**config.mk**
```make
export PLATFORM = ihp-sg13g2
export DESIGN_NAME = serial_subtractor
export DESIGN_NICKNAME = d
export VERILOG_FILES = /design/src/rtl/sub_pkg.sv /design/src/rtl/full_subtractor.sv /design/src/rtl/serial_subtractor.sv
export SDC_FILE = /design/constraint.sdc
export NUM_CORES = 1
export LEC_CHECK = 0
export BUFFER_PORTS_ARGS = -buffer_cell sg13g2_buf_2
export CAP_MARGIN = 10
export CORE_AREA = 35 35 102 105
export DETAILED_ROUTE_END_ITERATION = 10
export DIE_AREA = 0 0 137 140
export HOLD_SLACK_MARGIN = 0.08
export PLACE_DENSITY = 0.82
export SLEW_MARGIN = 40
export SYNTH_ARGS = -nofsm -noshare
export SYNTH_HDL_FRONTEND = slang
export SYNTH_SLANG_ARGS = --single-unit
```
**constraint.sdc**
```tcl
create_clock -name clk -period 0.8 [get_ports clk]
set_input_delay 0 -clock clk [delete_from_list [all_inputs] [get_ports clk]]
set_output_delay 0 -clock clk [all_outputs]
set_load 0.05 [all_outputs]
```
**src/rtl/sub_pkg.sv**
```systemverilog
// Shared types and constants for the bit-serial subtractor.
// Imported by the serial subtractor top.
package sub_pkg;

    localparam int DEFAULT_WIDTH = 4;

    typedef enum logic [1:0] {
        IDLE = 2'd0,
        RUN  = 2'd1,
        DONE = 2'd2
    } state_t;

endpackage

```
**src/rtl/full_subtractor.sv**
```systemverilog
// One-bit full subtractor: d = x - y - bi, borrow out bo.
// Purely combinational bit slice.
module full_subtractor (
    input  logic x,
    input  logic y,
    input  logic bi,
    output logic d,
    output logic bo
);

    // Difference bit and borrow generated from the three inputs
    always_comb begin
        d  = x ^ y ^ bi;
        bo = (~x & y) | (~(x ^ y) & bi);
    end

endmodule

```
**src/rtl/serial_subtractor.sv**
```systemverilog
// Bit-serial a - b - bin, LSB first, one bit per clock.
// Result and borrow-out publish only when the last bit is done.
module serial_subtractor
    import sub_pkg::*;
#(
    parameter int WIDTH = DEFAULT_WIDTH
) (
    input  logic             clk,
    input  logic             rst,
    input  logic             start,
    input  logic [WIDTH-1:0] a,
    input  logic [WIDTH-1:0] b,
    input  logic             bin,
    output logic             busy,
    output logic             done,
    output logic [WIDTH-1:0] diff,
    output logic             bout
);

    localparam int CW = $clog2(WIDTH);
    localparam logic [CW-1:0] LAST = CW'(WIDTH - 1);

    state_t           state;
    logic [WIDTH-1:0] a_sr;
    logic [WIDTH-1:0] b_sr;
    logic [WIDTH-1:0] d_sr;
    logic             borrow;
    logic [CW-1:0]    cnt;
    logic             d_bit;
    logic             nb;

    full_subtractor u_cell (
        .x  (a_sr[0]),
        .y  (b_sr[0]),
        .bi (borrow),
        .d  (d_bit),
        .bo (nb)
    );

    // Handshake FSM plus operand, result and borrow shift datapath
    always_ff @(posedge clk) begin
        if (rst) begin
            state  <= IDLE;
            busy   <= 1'b0;
            done   <= 1'b0;
            diff   <= '0;
            bout   <= 1'b0;
            a_sr   <= '0;
            b_sr   <= '0;
            d_sr   <= '0;
            borrow <= 1'b0;
            cnt    <= '0;
        end else begin
            unique case (state)
                IDLE, DONE: begin
                    done <= 1'b0;
                    if (start) begin
                        a_sr   <= a;
                        b_sr   <= b;
                        borrow <= bin;
                        cnt    <= '0;
                        busy   <= 1'b1;
                        state  <= RUN;
                    end else begin
                        state  <= IDLE;
                    end
                end
                RUN: begin
                    d_sr   <= {d_bit, d_sr[WIDTH-1:1]};
                    a_sr   <= a_sr >> 1;
                    b_sr   <= b_sr >> 1;
                    borrow <= nb;
                    cnt    <= cnt + CW'(1);
                    if (cnt == LAST) begin
                        diff  <= {d_bit, d_sr[WIDTH-1:1]};
                        bout  <= nb;
                        done  <= 1'b1;
                        busy  <= 1'b0;
                        state <= DONE;
                    end
                end
                default: begin
                    busy  <= 1'b0;
                    done  <= 1'b0;
                    state <= IDLE;
                end
            endcase
        end
    end

endmodule

```
**ihp-sg13g2_excerpts/config.mk**
```make
# Some lines of ihp-sg13g2/config.mk
# A value set with ?= is a default, which the design's own settings replace.
export DONT_USE_CELLS += \
sg13g2_lgcp_1 \
sg13g2_sighold \
sg13g2_slgcp_1 \
sg13g2_dfrbp_2
export CORE_MARGIN ?= 17.5
export PLACE_DENSITY ?= 0.65
export MIN_ROUTING_LAYER    ?= Metal2
export MAX_ROUTING_LAYER    ?= Metal5
```
**ihp-sg13g2_excerpts/tech.lef**
```lef
# Some lines of ihp-sg13g2/lef/sg13g2_tech.lef
LAYER Metal1
  TYPE ROUTING ;
  DIRECTION HORIZONTAL ;
  PITCH 0.42 ;
  WIDTH 0.16 ;
END Metal1
LAYER Metal2
  TYPE ROUTING ;
  DIRECTION VERTICAL ;
  PITCH 0.48 ;
  WIDTH 0.20 ;
END Metal2
LAYER Metal3
  TYPE ROUTING ;
  DIRECTION HORIZONTAL ;
  PITCH 0.42 ;
  WIDTH 0.20 ;
END Metal3
LAYER Metal4
  TYPE ROUTING ;
  DIRECTION VERTICAL ;
  PITCH 0.48 ;
  WIDTH 0.20 ;
END Metal4
LAYER Metal5
  TYPE ROUTING ;
  DIRECTION HORIZONTAL ;
  PITCH 0.42 ;
  WIDTH 0.20 ;
END Metal5
# Some lines of ihp-sg13g2/lef/sg13g2_stdcell.lef
SITE CoreSite
  CLASS CORE ;
  SIZE 0.48 BY 3.78 ;
END CoreSite
```
**ihp-sg13g2_excerpts/setRC.tcl**
```tcl
# Some lines of ihp-sg13g2/setRC.tcl
# kohm/um and pF/um, for estimates until the routed wires are extracted.
set_layer_rc -layer Metal2 -resistance 2.53519E-03 -capacitance 1.69121E-04
set_layer_rc -layer Metal3 -resistance 1.54329E-03 -capacitance 1.82832E-04
set_layer_rc -layer Metal4 -resistance 6.31424E-04 -capacitance 1.66454E-04
set_layer_rc -layer Metal5 -resistance 6.84051E-04 -capacitance 8.57431E-05
set_wire_rc -signal -resistance 2.07259E-03 -capacitance 1.73072E-04
set_wire_rc -clock -resistance 2.48603E-03 -capacitance 1.44812E-04
```
**ihp-sg13g2_excerpts/cells.lib**
```liberty
/* An excerpt, not the whole library; the values are those that the flow read. It holds, for a
   selection of cell families, the type with the most instances after synthesis of run 1. It also
   covers part of the worst setup path after layout of run 1. Some of that path's arcs have their
   delay table, with only the index points near the path's slews and loads. Of an arc's conditions,
   only those that set its delay on the path are kept. Further tables are examples, with their first
   few index points only. Other cells, attributes and tables are omitted. */
/* ihp-sg13g2/lib/sg13g2_stdcell_typ_1p20V_25C.lib */
library (sg13g2_stdcell_typ_1p20V_25C) {
  delay_model : table_lookup;
  capacitive_load_unit (1,pf);
  leakage_power_unit : "1pW";
  time_unit : "1ns";
  voltage_unit : "1V";
  input_threshold_pct_fall : 50;
  input_threshold_pct_rise : 50;
  nom_temperature : 25;
  nom_voltage : 1.2;
  output_threshold_pct_fall : 50;
  output_threshold_pct_rise : 50;
  slew_lower_threshold_pct_fall : 20;
  slew_lower_threshold_pct_rise : 20;
  slew_upper_threshold_pct_fall : 80;
  slew_upper_threshold_pct_rise : 80;
  operating_conditions (sg13g2_stdcell_typ_1p20V_25C) {
    process : 1;
    temperature : 25;
    voltage : 1.2;
  }
  lu_table_template (TIMING_DELAY_7x7ds1) {
    variable_1 : input_net_transition;
    variable_2 : total_output_net_capacitance;
  }
  power_lut_template (passive_POWER_7x1ds1) {
    variable_1 : input_transition_time;
  }
  cell (sg13g2_buf_1) {
    area : 7.2576;
    pin (X) {
      direction : "output";
      function : "A";
      max_capacitance : 0.3;
      timing () {
        related_pin : "A";
        timing_sense : positive_unate;
        timing_type : combinational;
        cell_rise (TIMING_DELAY_7x7ds1) {
          index_1 ("0.0966, 0.174");
          index_2 ("0.001, 0.0234, 0.039");
          values ( \
            "0.0829743, 0.149228, 0.192875", \
            "0.103788, 0.170779, 0.214343" \
          );
        }
      }
    }
    pin (A) {
      direction : "input";
      capacitance : 0.00226339;
      rise_capacitance : 0.00229273;
      fall_capacitance : 0.00223405;
    }
  }
  cell (sg13g2_dfrbpq_1) {
    area : 48.9888;
    cell_leakage_power : 510.516;
    pin (Q) {
      direction : "output";
      function : "IQ";
      max_capacitance : 0.3;
    }
    pin (CLK) {
      direction : "input";
      capacitance : 0.00276968;
      rise_capacitance : 0.00296935;
      fall_capacitance : 0.00253673;
      internal_power () {
        rise_power (passive_POWER_7x1ds1) {
          index_1 ("0.0186, 0.0966, 0.174");
          values ( \
            "0.0110468, 0.0106605, 0.0106869" \
          );
        }
      }
    }
    pin (D) {
      direction : "input";
      capacitance : 0.00141962;
      rise_capacitance : 0.00140953;
      fall_capacitance : 0.00142972;
    }
    pin (RESET_B) {
      direction : "input";
      capacitance : 0.00508666;
      rise_capacitance : 0.00509659;
      fall_capacitance : 0.00507838;
    }
    ff (IQ,IQN) {
      clear : "RESET_B'";
      clocked_on : "CLK";
      next_state : "D";
    }
  }
  cell (sg13g2_dfrbpq_2) {
    area : 50.8032;
    pin (Q) {
      direction : "output";
      function : "IQ";
      max_capacitance : 0.6;
      timing () {
        related_pin : "CLK";
        timing_sense : non_unate;
        timing_type : rising_edge;
        cell_fall (TIMING_DELAY_7x7ds1) {
          index_1 ("0.0186, 0.0966");
          index_2 ("0.001, 0.0468");
          values ( \
            "0.166796, 0.229169", \
            "0.204373, 0.266674" \
          );
        }
      }
    }
    pin (CLK) {
      direction : "input";
      capacitance : 0.00277906;
      rise_capacitance : 0.00297907;
      fall_capacitance : 0.00254571;
    }
    pin (D) {
      direction : "input";
      capacitance : 0.00142328;
      rise_capacitance : 0.00141333;
      fall_capacitance : 0.00143324;
    }
    pin (RESET_B) {
      direction : "input";
      capacitance : 0.00513072;
      rise_capacitance : 0.00514108;
      fall_capacitance : 0.00512209;
    }
    ff (IQ,IQN) {
      clear : "RESET_B'";
      clocked_on : "CLK";
      next_state : "D";
    }
  }
  cell (sg13g2_mux2_1) {
    area : 18.144;
    pin (X) {
      direction : "output";
      function : "(!S*A0)+(S*A1)";
      max_capacitance : 0.3;
      timing () {
        related_pin : "S";
        timing_sense : negative_unate;
        timing_type : combinational;
        when : "(A0 * !A1)";
        cell_fall (TIMING_DELAY_7x7ds1) {
          index_1 ("0.0186, 0.0966, 0.174");
          index_2 ("0.001, 0.0234");
          values ( \
            "0.138607, 0.204684", \
            "0.171992, 0.237997", \
            "0.193266, 0.259153" \
          );
        }
      }
    }
    pin (A0) {
      direction : "input";
      capacitance : 0.00278055;
      rise_capacitance : 0.00282301;
      fall_capacitance : 0.00273808;
    }
    pin (A1) {
      direction : "input";
      capacitance : 0.00288461;
      rise_capacitance : 0.0029269;
      fall_capacitance : 0.00284232;
    }
    pin (S) {
      direction : "input";
      capacitance : 0.00505031;
      rise_capacitance : 0.00509659;
      fall_capacitance : 0.00500403;
    }
  }
  cell (sg13g2_nand2_1) {
    area : 7.2576;
    cell_leakage_power : 81.2456;
    pin (Y) {
      direction : "output";
      function : "!(A*B)";
      max_capacitance : 0.3;
    }
    pin (A) {
      direction : "input";
      capacitance : 0.00288593;
      rise_capacitance : 0.00292764;
      fall_capacitance : 0.00284422;
    }
    pin (B) {
      direction : "input";
      capacitance : 0.00297812;
      rise_capacitance : 0.00309603;
      fall_capacitance : 0.0028602;
    }
  }
  cell (sg13g2_nor2_1) {
    area : 7.2576;
    cell_leakage_power : 82.9235;
    pin (Y) {
      direction : "output";
      function : "!(A+B)";
      max_capacitance : 0.3;
      timing () {
        related_pin : "B";
        timing_sense : negative_unate;
        timing_type : combinational;
        cell_rise (TIMING_DELAY_7x7ds1) {
          index_1 ("0.0186, 0.0966");
          index_2 ("0.001, 0.0234");
          values ( \
            "0.0354437, 0.167884", \
            "0.0583183, 0.203188" \
          );
        }
      }
    }
    pin (A) {
      direction : "input";
      capacitance : 0.00304068;
      rise_capacitance : 0.00301218;
      fall_capacitance : 0.00306918;
    }
    pin (B) {
      direction : "input";
      capacitance : 0.00291906;
      rise_capacitance : 0.00299277;
      fall_capacitance : 0.00284534;
    }
  }
  cell (sg13g2_nor2b_2) {
    area : 12.7008;
    pin (Y) {
      direction : "output";
      function : "!(A+!B_N)";
      max_capacitance : 0.6;
      timing () {
        related_pin : "A";
        timing_sense : negative_unate;
        timing_type : combinational;
        cell_rise (TIMING_DELAY_7x7ds1) {
          index_1 ("0.0186, 0.0966");
          index_2 ("0.001, 0.0468");
          values ( \
            "0.0307219, 0.166918", \
            "0.0513053, 0.202243" \
          );
        }
      }
    }
    pin (A) {
      direction : "input";
      capacitance : 0.00567165;
      rise_capacitance : 0.00582798;
      fall_capacitance : 0.00551533;
    }
    pin (B_N) {
      direction : "input";
      capacitance : 0.00268047;
      rise_capacitance : 0.00272502;
      fall_capacitance : 0.00263592;
    }
  }
}
```
Yosys cells after proc, flatten, opt, wreduce, memory -nomap -nowiden

Cells that the tools add are included.

Output and inout bits: 7
Logic and storage cells: 45
Bits in registers: 24

Bitwise logic cells: 8
Add/subtract/negate cells: 1
Eq/ne operators: 5
Mux-type cells: 14
Reduce and logical (&&, ||, !) cells: 7

Operators with widths:

| cell                  | number |
|---|---|
| $pmux W4 S2           | 2 |
| $mux W4               | 2 |
| $pmux W2 S2           | 2 |
| $reduce_and A2 Y1     | 3 |
| $eq A2 B2 Y1 const B  | 2 |
| $mux W1               | 4 |
| $mux W2               | 2 |
| $ne A2 B2 Y1 const B  | 2 |
| $pmux W1 S2           | 2 |
| $reduce_or A2 Y1      | 2 |
| $not A1 Y1            | 3 |
| $add A2 B1 Y2 const B | 1 |
| $and A1 B1 Y1         | 2 |
| $eq A2 B1 Y1 const B  | 1 |
| $logic_not A2 Y1      | 1 |
| $reduce_bool A2 Y1    | 1 |
| $xor A1 B1 Y1         | 2 |
| $or A1 B1 Y1          | 1 |

Depth between registers and ports, before layout

Gate-level depths: netlist of run 1.

Depth in word-level cells: 5
Mapped depth: 5

Hierarchy

A second synthesis of run 1 with hierarchy kept.

Cell total of the unflattened synthesis: 126
Area, all modules: 2157.3 um^2

By module, submodules not included:

| module            | times used | area an instance (um^2) | cells an instance | sequential area each (um^2) |
|---|---|---|---|---|
| serial_subtractor | 1          | 2104.7                  | 121               | 1126.7 |
| full_subtractor   | 1          | 52.6                    | 5                 | 0.0 |

Least setup slack after synthesis of run 1

OpenSTA, ideal clock, no wires.

Kind: flip-flop to flip-flop
Start point: reg state[0]
End point: reg a_sr[0]
Arrival: 0.649 ns
Slack: 0.024 ns
Path buffers: 1
Cell stages (with the launch flop): 6
Required time: 0.673 ns
Setup time: 0.127 ns
Clock period less this slack: 0.776 ns
Cell sequence: dfrbpq_1 > nor2b_2 > buf_8 > mux2_1 > nor2_1 > nor3_2

Word-level cells in the longest chain between the ends: 4
Elaborated cells between the ends (all ways): 8
Those cells by class: eq/ne (3); mux (1); reduce/logical (4)

RTL lines:

| element                                                                    | line                    | source |
|---|---|---|
| start: declaration                                                         | serial_subtractor.sv:23 | `state_t state;` |
| start signal: assignment                                                   | serial_subtractor.sv:43 | `state <= IDLE;` |
| start signal: assignment                                                   | serial_subtractor.sv:63 | `state <= RUN;` |
| start signal: assignment                                                   | serial_subtractor.sv:65 | `state <= IDLE;` |
| $eq A2 B2 Y1 / $logic_not A2 Y1 (equally long branches)                    | serial_subtractor.sv:54 | `unique case (state)` |
| $reduce_or A2 Y1                                                           | serial_subtractor.sv:54 |  |
| $ne A2 B2 Y1 (no source line) / $reduce_bool A2 Y1 (equally long branches) | --                      |  |
| $reduce_and A2 Y1 (no source line)                                         | --                      |  |
| end signal: assignment                                                     | serial_subtractor.sv:70 | `a_sr <= a_sr >> 1;` |
| end: declaration                                                           | serial_subtractor.sv:24 | `logic [WIDTH-1:0] a_sr;` |

Parallel ways exist; a longest one is shown, timed or not.
A chain may end at the register's enable or synchronous reset.

Final worst setup path of run 1

Ends and elaborated chain as after synthesis.

Use of the excerpt's cells after synthesis of run 1

Cells by type:

| library cell     | number | area (um^2) |
|---|---|---|
| dfrbpq_1         | 23     | 1126.7 |
| nor2_1           | 19     | 137.9 |
| nand2_1          | 17     | 123.4 |
| mux2_1           | 4      | 72.6 |
| nor2b_2          | 2      | 25.4 |
| buf_1            | 2      | 14.5 |
| other types (18) | 45     | 515.2 |
| all cells        | 112    | 2015.7 |

Worst setup path after layout of run 1, arc by arc

Extracted parasitics: loads include the wires, and delays are computed at the effective capacitance, not at the whole load.

Kind: flip-flop to flip-flop
Clock arrival at the launching flip-flop: 0.1976 ns

Arcs:

| library cell | arc      | edges        | wire delay to the input (ns) | slew at the input (ns) | load (pF) | arc delay (ns) |
|---|---|---|---|---|---|---|
| dfrbpq_2     | CLK to Q | rise to fall | 0.0000                       | 0.0630                 | 0.0159    | 0.2084 |
| nor2b_2      | A to Y   | fall to rise | 0.0001                       | 0.0372                 | 0.0231    | 0.1027 |
| buf_1        | A to X   | rise to rise | 0.0003                       | 0.1109                 | 0.0127    | 0.1215 |
| mux2_1       | S to X   | rise to fall | 0.0001                       | 0.0618                 | 0.0036    | 0.1649 |
| nor2_1       | B to Y   | fall to rise | 0.0000                       | 0.0372                 | 0.0062    | 0.0721 |
| nor3_2       | C to Y   | rise to fall | 0.0000                       | 0.0710                 | 0.0037    | 0.0405 |

Arrival: 0.9083 ns
Required time: 0.8936 ns
Slack: -0.0147 ns

==> results.py, run 1 <==
metrics = {
    "run_status": {
        "status": "finished, violations left",
        "violations": "setup timing",
    },
    "global_routing": {
        "grt_pass1_vias": 939,
        "grt_max_degree": 8,
        "grtUsageTotal": 0.0263,
        "grt_pass1_wl_mm": 5.79,
        "antenna_found_initial": 0,
        "overflow": 0,
    },
    "final_layout": {
        "final_area_um2": 2650,
        "nets": 192,
        "diodes": 0,
        "regArea_um2": 1130,
        "multi_input_area_um2": 856,
        "drive_above_1_share": 0.307,
        "stdcell_count": 179,
        "layout.filler_cells": 233,
        "syn2layout_area_growth_pct": 31.6,
    },
    "floorplan": {
        "start_util": 0.470,
        "die-area_um2": 19200,
        "rows": 17,
        "die_height_um": 140,
        "tap_cells": 0,
        "coreArea_um2": 4290,
        "pin_count": 19,
        "die_x_um": 137,
    },
    "logic_synthesis": {
        "synth.avg_cell_area_um2": 18.0,
        "ys_seq_area_frac": 0.559,
        "synth_ff_type": "dfrbpq_1",
        "yosysTopAreaCell": "dfrbpq_1",
        "synth.most_common_cell": "dfrbpq_1",
        "synthCells": 112,
        "synthXorXnorAreaFrac": 0.0216,
        "synth_compound_area_frac": 0.0837,
        "synth-simple-area-share": 0.234,
        "synth.area.top_cells": "dfrbpq_1 56%, nor2_1 6.8%, a21oi_1 6.3%",
        "synth_top_area_frac": 0.559,
        "synth_mux_area_frac": 0.0558,
        "synth_comb_area_leader": "simple AND/OR/NAND/NOR gates",
        "yosys_warnings": 1,
        "syn-cell-area_um2": 2020,
        "synth-seq-cells": 23,
        "synth_cell_types": 24,
        "synthTopCellsByCount": "23 x dfrbpq_1, 19 x nor2_1, 17 x nand2_1, 14 x a21oi_1",
    },
    "drt": {
        "wl_per_cell_um": 20.1,
        "via_count": 902,
        "drt_first_iter_violations": 45,
        "routed_wl_mm": 3.61,
        "ant_nets": 0,
        "drc": 0,
        "first_pass_iters": 4,
        "viasPerCell": 5.04,
    },
    "sta": {
        "finClkSkew_ns": 0.00479,
        "rsz0062_at_grt": "true",
        "finalSetupViolCount": 2,
        "worst_slew_pin_slew_ns": 0.138,
        "timing.fmax_mhz": 1230,
        "max_slew_margin": 0.945,
        "min_period_over_period": 1.02,
        "drv_slew": 0,
        "worst_slack_ns": -0.0147,
        "fin_crit_ns": 0.815,
        "finalHoldViolCount": 0,
        "drv_fanout": 0,
    },
    "clocking": {
        "cts_root_buffer": "buf_2",
        "cts_sinks": 23,
        "path_clk_slew_ns": 0.07,
        "h-tree-depth": 2,
        "cts.path.max_buffers": 2,
        "cts_tree": "built",
        "numCtsBuffers": 5,
        "clk_latency_ns": 0.20,
    },
    "worst_setup_path": {
        "cp.arrival_ns": 0.91,
        "reg2reg_slack_ns": -0.01,
        "start_kind": "flip-flop",
        "cp_data_required_time_ns": 0.89,
        "worstSetupEndpointType": "flip-flop",
        "path_max_fanout": 4,
        "timing_worst_setup_path_type": "flip-flop to flip-flop",
    },
    "run": {
        "cap_violations": 0,
    },
    "placed_design": {
        "gp_congestion": 0.503,
        "place_ws_ns": -0.0412,
        "io_buffers": 18,
        "placed_area_um2": 2390,
        "dp.cells": 161,
        "post-dp-hpwl_mm": 2.79,
    },
    "power_and_ir_drop": {
        "power_leakage_nw": 114,
        "power_density_nw_per_um2": 860,
        "max-vdd-ir-drop_mv": 6.10,
    },
    "worst_hold_path": {
        "hold_class": "primary input to flip-flop",
    },
}
[state kept, by name, indices dropped and copies added (netlist names)]
signal / count
borrow: 1
busy: 1
state: 2
b_sr: 4
done: 1
cnt: 2
diff: 4
bout: 1
d_sr: 3
a_sr: 4
[path summary, 6_finish.rpt]
kind         startpoint      end  depth (start not counted)
min reg2reg        done     done                          2
max reg2reg    state[0]  a_sr[0]                          5
min                b[2]  b_sr[2]                          4
max            state[0]  a_sr[0]                          5
[cell families (layout without fill, tap and decap cells)]
kind of cell,after synthesis,in the layout
AO/OA/AOI/OAI,18,18
buffers and inverters,7,52
flip-flops,23,23
other,1,23
XOR/XNOR,3,3
AND/OR/NAND/NOR,54,54
multiplexers,6,6
[layout make-up]
type | count | share of cell area
clock buffers | 5 | 0.0171
flip-flops and latches | 23 | 0.426
inverters | 1 | 0.00205
tie cells | 23 | 0.0629
repair buffers | 45 | 0.167
clock inverters | 1 | 0.00205
multi-input cells | 81 | 0.323
[metrics by stage]
step,util,power (W),hold slack [ns],TNS (ns)
2_1_floorplan,-,0.00184,0.0587,0
3_3_place_gp,0.556,0.00189,0.179,-0.0115
3_5_place_dp,0.556,0.00190,0.192,-0.132
4_1_cts,0.597,0.00227,0.0863,-0.00336
5_1_grt,0.619,0.00236,0.0773,-0.525
6_report,0.619,0.00228,0.0874,-0.0247
[critical path, cell delays in order, from the launching register on]
cell and delay [ns]:
dfrbpq_2 0.21, nor2b_2 0.10, buf_1 0.12, mux2_1 0.16, nor2_1 0.07, nor3_2 0.04
[metal layers]
| metal | up-vias | global-route usage | wire length, um |
|---|---|---|---|
| Metal1 | 499 | - | - |
| Metal2 | 377 | 0.0595 | 1840 |
| Metal3 | 26 | 0.0470 | 1670 |
| Metal4 | 0 | 0 | 95 |
| Metal5 | - | 0 | 0 |
[report_power, final]
| part | internal (W) | switching [W] |
|---|---|---|
| registers | 0.00162 | 0.0000257 |
| logic | 0.000142 | 0.000137 |
| clock network | 0.000129 | 0.000232 |
| total | 0.00189 | 0.000394 |
[cell usage in the layout (no fill, tap or decap)]
cell type | synthesis | routed
xnor2_1 | 2 | 2
dlygate4sd3_1 | 0 | 6
buf_8 | 2 | 1
mux2_1 | 4 | 4
inv_1 | 1 | 2
nor3_1 | 4 | 3
dfrbpq_1 | 23 | 21
nand3b_1 | 1 | 1
buf_1 | 2 | 16
nand2_2 | 0 | 6
buf_2 | 2 | 26
a21oi_1 | 14 | 12
mux2_2 | 2 | 2
o21ai_1 | 1 | 1
tiehi | 1 | 23
nand2_1 | 17 | 11
nor3_2 | 4 | 5
nor2_2 | 1 | 6
nor2b_1 | 1 | 1
xor2_1 | 1 | 1
or2_2 | 0 | 1
dfrbpq_2 | 0 | 2
buf_4 | 0 | 1
or2_1 | 2 | 1
a22oi_1 | 3 | 3
nand2b_2 | 1 | 1
a21oi_2 | 0 | 2
nor2_1 | 19 | 14
nand2b_1 | 2 | 2
nor2b_2 | 2 | 2
[timing repair]
| item | in CTS | in global routing |
|---|---|---|
| setup buffers | 3 | 3 |
| setup endpoints to repair | 12 | 18 |
| gates resized for setup | 6 | 15 |
| hold endpoints to repair | 8 | 1 |
| pin swaps | 1 | 11 |
| hold buffers | 5 | 1 |
Power figures use the tool's default switching activity.
==> run 2, diff against run 1 <==
Settings changed: SETUP_SLACK_MARGIN from default to 0.15.
==> results.py, run 2 (same netlist as run 1, synthesis figures left out) <==
metrics = {
    "sta": {
        "max_slew_margin": 0.917,
        "finalSetupViolCount": 10,
        "finalHoldViolCount": 4,
        "drv_slew": 0,
        "min_period_over_period": 1.04,
        "holdWs_ns": -0.0293,
        "rsz0062_at_grt": "true",
        "worst_slack_ns": -0.0350,
        "fin_tns_setup_ns": -0.107,
        "fin_crit_ns": 0.835,
        "finClkSkew_ns": 0.00743,
        "timing.fmax_mhz": 1200,
        "drv_fanout": 0,
        "worst_slew_pin_slew_ns": 0.207,
    },
    "final_layout": {
        "final_common_cell": "buf_2",
        "drive_above_1_share": 0.432,
        "stdcell_count": 185,
        "layout.filler_cells": 210,
        "final_cell_mix": "28 x buf_2, 23 x tiehi, 18 x dfrbpq_1",
        "diodes": 0,
        "syn2layout_area_growth_pct": 41.3,
        "largestRegisters": "a_sr (4), b_sr (4), diff (4)",
        "nets": 196,
    },
    "drt": {
        "via_count": 903,
        "drc": 0,
        "wl_per_cell_um": 21.5,
        "drt_first_iter_violations": 41,
        "first_pass_iters": 4,
        "routed_wl_mm": 3.98,
        "viasPerCell": 4.88,
        "ant_nets": 0,
    },
    "global_routing": {
        "grtUsagemetal2": 0.0667,
        "grtUsagemetal4": 0,
        "grt_pass1_wl_mm": 5.69,
        "grt_busiest_layer": "Metal2",
        "grt_util_metal3": 0.0425,
        "grtUsageTotal": 0.0266,
        "antenna_found_initial": 0,
        "grt_max_degree": 9,
        "overflow": 0,
        "grt_pass1_vias": 919,
    },
    "worst_setup_path": {
        "cp_data_required_time_ns": 0.89,
        "start_kind": "flip-flop",
        "reg2reg_depth": 5,
        "crit_chain": "nor2b_2, buf_2, mux2_2, nor2_2, nor3_1",
        "critical_path.max_stage_delay_ns": 0.21,
        "cp_slowest_cell": "dfrbpq_2",
        "critPathBufInv": 1,
        "worstSetupEndpointType": "flip-flop",
        "cp_top_family": "flip-flops",
        "cp.arrival_ns": 0.92,
        "timing_worst_setup_path_type": "flip-flop to flip-flop",
        "path_depth": 5,
        "path_max_fanout": 4,
    },
    "power_and_ir_drop": {
        "max-vdd-ir-drop_mv": 7.84,
        "seqPwrFrac": 0.691,
        "p_sw_w": 0.000425,
        "cell_internal_pwr_w": 0.00195,
        "clockPowerShare": 0.165,
        "power_density_nw_per_um2": 835,
        "combPwrFrac": 0.144,
        "power_leakage_nw": 108,
        "power.share.switching": 0.179,
        "total_power_w": 0.00238,
    },
    "clocking": {
        "h-tree-depth": 2,
        "numCtsBuffers": 5,
        "cts_sinks": 23,
        "path_clk_slew_ns": 0.06,
        "cts.path.max_buffers": 2,
        "clk_latency_ns": 0.20,
        "cts_root_buffer": "buf_2",
        "cts_tree": "built",
    },
    "placed_design": {
        "gp_congestion": 0.485,
        "dp.cells": 159,
        "io_buffers": 18,
        "place_ws_ns": -0.0323,
        "post-dp-hpwl_mm": 2.92,
    },
    "floorplan": {
        "die_height_um": 140,
        "tap_cells": 0,
        "die-area_um2": 19200,
        "pin_count": 19,
        "coreArea_um2": 4290,
        "start_util": 0.470,
        "die_x_um": 137,
        "rows": 17,
    },
    "run_status": {
        "violations": "hold timing, setup timing",
        "status": "finished, violations left",
    },
    "run": {
        "cap_violations": 0,
    },
    "worst_hold_path": {
        "holdPathStages": 2,
        "hold_class": "primary input to flip-flop",
    },
}
==> run 2: cell count changes in the layout (fill, tap and decap cells not counted), sizes merged <==
cell,previous run,this run
buf,44,48
dlygate4sd3,6,8
==> run 2: per-layer routing <==
metal	wire (um)	vias to the layer above
Metal1	-	510
Metal2	2330	381
Metal3	1580	12
Metal4	72	0
Metal5	0	-
==> run 2: what timing repair did <==
item / 4_1_cts / 5_1_grt
endpoints found under the hold margin: 11 / 5
cloned: 0 / 0
resized for setup: 15 / 18
setup buffers: 5 / 5
hold buffers: 7 / 1
setup endpoints to repair: 23 / 23
pin swaps: 3 / 10
==> run 2: final timing paths <==
path	start	endpoint	slack, ns
setup reg to reg	state[0]	b_sr[1]	-0.03
hold / removal	rst	b_sr[0]	-0.03
hold reg to reg	done	done	0.30
setup / recovery	state[0]	b_sr[1]	-0.03
==> run 2: final cells by class <==
type | count | area [um2] | area share
inverters | 1 | 5.44 | 0.00191
flip-flops and latches | 23 | 1140 | 0.399
clock inverters | 1 | 5.44 | 0.00191
multi-input cells | 81 | 925 | 0.325
clock buffers | 7 | 59.9 | 0.0210
repair buffers | 49 | 550 | 0.193
tie cells | 23 | 167 | 0.0586
==> run 2: power groups by stage <==
| stage | clock [W] | sequential, W | combinational, W |
|---|---|---|---|
| 4_1_cts | 0.000412 | 0.00164 | 0.000302 |
| 3_5_place_dp | 0 | 0.00167 | 0.000254 |
| 5_1_grt | 0.000447 | 0.00164 | 0.000366 |
| 6_report | 0.000393 | 0.00164 | 0.000342 |
| 2_1_floorplan | 0 | 0.00167 | 0.000181 |
| 3_3_place_gp | 0 | 0.00167 | 0.000246 |
==> run 2: stage by stage <==
| step | instance area (um2) | util |
|---|---|---|
| global placement | 2430 | 0.566 |
| CTS | 2700 | 0.631 |
| floorplan | 2210 | - |
| global route | 2850 | 0.664 |
| detailed placement | 2430 | 0.566 |
| finish | 2850 | 0.664 |
==> run 3, diff against run 2 <==
Settings changed: PLACE_DENSITY 0.82 to 0.7.
==> results.py, run 3 (same netlist as run 1, synthesis figures left out) <==
metrics = {
    "worst_setup_path": {
        "r2r_start": "state[0]",
        "critPathBufInv": 1,
        "reg2reg_slack_ns": -0.02,
        "cp_slowest_cell": "dfrbpq_2",
        "reg2reg_depth": 4,
        "critical_path.max_stage_delay_ns": 0.22,
        "r2r_end": "state[0]",
        "cp.arrival_ns": 0.89,
        "cp-endpoint": "state[0]",
        "path_depth": 4,
        "cp_data_required_time_ns": 0.88,
        "path_max_fanout": 4,
        "crit_chain": "nor2b_2, buf_2, a21oi_1, nor2_1",
        "worstSetupEndpointType": "flip-flop",
        "timing_worst_setup_path_type": "flip-flop to flip-flop",
        "start_kind": "flip-flop",
        "startpoint": "state[0]",
        "cp_top_family": "simple AND/OR/NAND/NOR gates",
    },
    "floorplan": {
        "die-area_um2": 19200,
        "coreArea_um2": 4290,
        "die_x_um": 137,
        "start_util": 0.470,
        "pin_count": 19,
        "tap_cells": 0,
        "die_height_um": 140,
        "rows": 17,
    },
    "drt": {
        "first_pass_iters": 4,
        "routed_wl_mm": 4.01,
        "viasPerCell": 4.87,
        "via_count": 892,
        "wl_per_cell_um": 21.9,
        "drt_first_iter_violations": 34,
        "ant_nets": 0,
        "drc": 0,
    },
    "final_layout": {
        "syn2layout_area_growth_pct": 42.7,
        "regArea_um2": 1140,
        "final_util": 0.671,
        "layout.filler_cells": 204,
        "final_cell_mix": "28 x buf_2, 23 x tiehi, 18 x dfrbpq_1",
        "multi_input_area_um2": 925,
        "final_common_cell": "buf_2",
        "nets": 194,
        "drive_above_1_share": 0.437,
        "largestRegisters": "a_sr (4), b_sr (4), diff (4)",
        "diodes": 0,
    },
    "sta": {
        "holdWs_ns": 0.0894,
        "timing.fmax_mhz": 1220,
        "min_period_over_period": 1.02,
        "finalSetupViolCount": 2,
        "drv_slew": 0,
        "rsz0062_at_grt": "true",
        "worst_slack_ns": -0.0171,
        "max_slew_margin": 0.907,
        "finalHoldViolCount": 0,
        "worst_slew_pin_slew_ns": 0.233,
        "drv_fanout": 0,
        "finClkSkew_ns": 0.0124,
        "fin_crit_ns": 0.817,
    },
    "power_and_ir_drop": {
        "seqPwrFrac": 0.686,
        "combPwrFrac": 0.144,
        "power.share.switching": 0.183,
        "power_leakage_nw": 108,
        "clockPowerShare": 0.169,
        "p_sw_w": 0.000440,
        "cell_internal_pwr_w": 0.00196,
        "max-vdd-ir-drop_mv": 4.36,
        "power_density_nw_per_um2": 835,
    },
    "global_routing": {
        "grtUsageTotal": 0.0277,
        "grt_busiest_layer": "Metal2",
        "grt_util_metal3": 0.0439,
        "grt_max_degree": 9,
        "overflow": 0,
        "grtUsagemetal4": 0,
        "grt_pass1_vias": 967,
        "grt_pass1_wl_mm": 6.01,
        "antenna_found_initial": 0,
        "grtUsagemetal2": 0.0697,
    },
    "clocking": {
        "clk_latency_ns": 0.20,
        "cts_tree": "built",
        "cts_root_buffer": "buf_2",
        "h-tree-depth": 2,
        "path_clk_slew_ns": 0.07,
        "cts.path.max_buffers": 2,
        "cts_sinks": 23,
        "numCtsBuffers": 5,
    },
    "placed_design": {
        "io_buffers": 18,
        "gp_congestion": 0.485,
        "post-dp-hpwl_mm": 2.92,
    },
    "worst_hold_path": {
        "hold_class": "primary input to flip-flop",
    },
    "run_status": {
        "violations": "setup timing",
        "status": "finished, violations left",
    },
    "run": {
        "cap_violations": 0,
    },
}
-- run 3: metal layers --
metal / wire, um / up-vias
Metal1: - / 503
Metal2: 2380 / 378
Metal3: 1600 / 11
Metal4: 34 / 0
Metal5: 0 / -
-- run 3: cell type report --
cell class | count | share of cell area
inverter | 1 | 0.00189
multi-input combinational | 81 | 0.322
clock inverter | 1 | 0.00189
sequential | 23 | 0.395
tie | 23 | 0.0580
timing repair buffer | 47 | 0.201
clock buffer | 7 | 0.0208
-- run 3: power by group through the flow --
stage | clock network [W] | logic, W | registers (W)
after floorplan | 0 | 0.000181 | 0.00167
after global placement | 0 | 0.000243 | 0.00167
after detailed placement | 0 | 0.000248 | 0.00167
after CTS | 0.000416 | 0.000305 | 0.00164
after global routing | 0.000448 | 0.000373 | 0.00165
final | 0.000407 | 0.000347 | 0.00165
-- run 3: worst register-to-register path, stage delays in order (launching register included) --
cell      delay, ns
dfrbpq_2       0.22
nor2b_2        0.19
buf_2          0.15
a21oi_1        0.07
nor2_1         0.06
-- run 3: timing repair --
item / in CTS / in global routing
gates resized for setup: 15 / 21
setup buffers: 1 / 3
setup endpoints to repair: 22 / 23
hold endpoints to repair: 8 / 2
hold buffers: 8 / 2
pin swaps: 7 / 8
-- run 3: worst min path at each step --
stage / startpoint / end / cells after the start
4_1_cts: b[1] / b_sr[1] / 4
5_1_grt: a[2] / a_sr[2] / 4
3_3_place_gp: rst / b_sr[0] / 2
6_report: a[2] / a_sr[2] / 4
3_5_place_dp: rst / b_sr[0] / 2
2_1_floorplan: rst / b_sr[0] / 1
-- run 3: per-stage QoR --
stage          setup TNS [ns]  power (W)  std cells  cell area [um2]  worst slack (ns)
3_5_place_dp                0    0.00192        161             2430            0.0127
3_3_place_gp                0    0.00191        161             2430            0.0362
5_1_grt                -0.421    0.00247        183             2880           -0.0561
2_1_floorplan               0    0.00185        134             2210            0.0505
6_report              -0.0208    0.00240        183             2880           -0.0171
4_1_cts                     0    0.00237        178             2720           0.00976
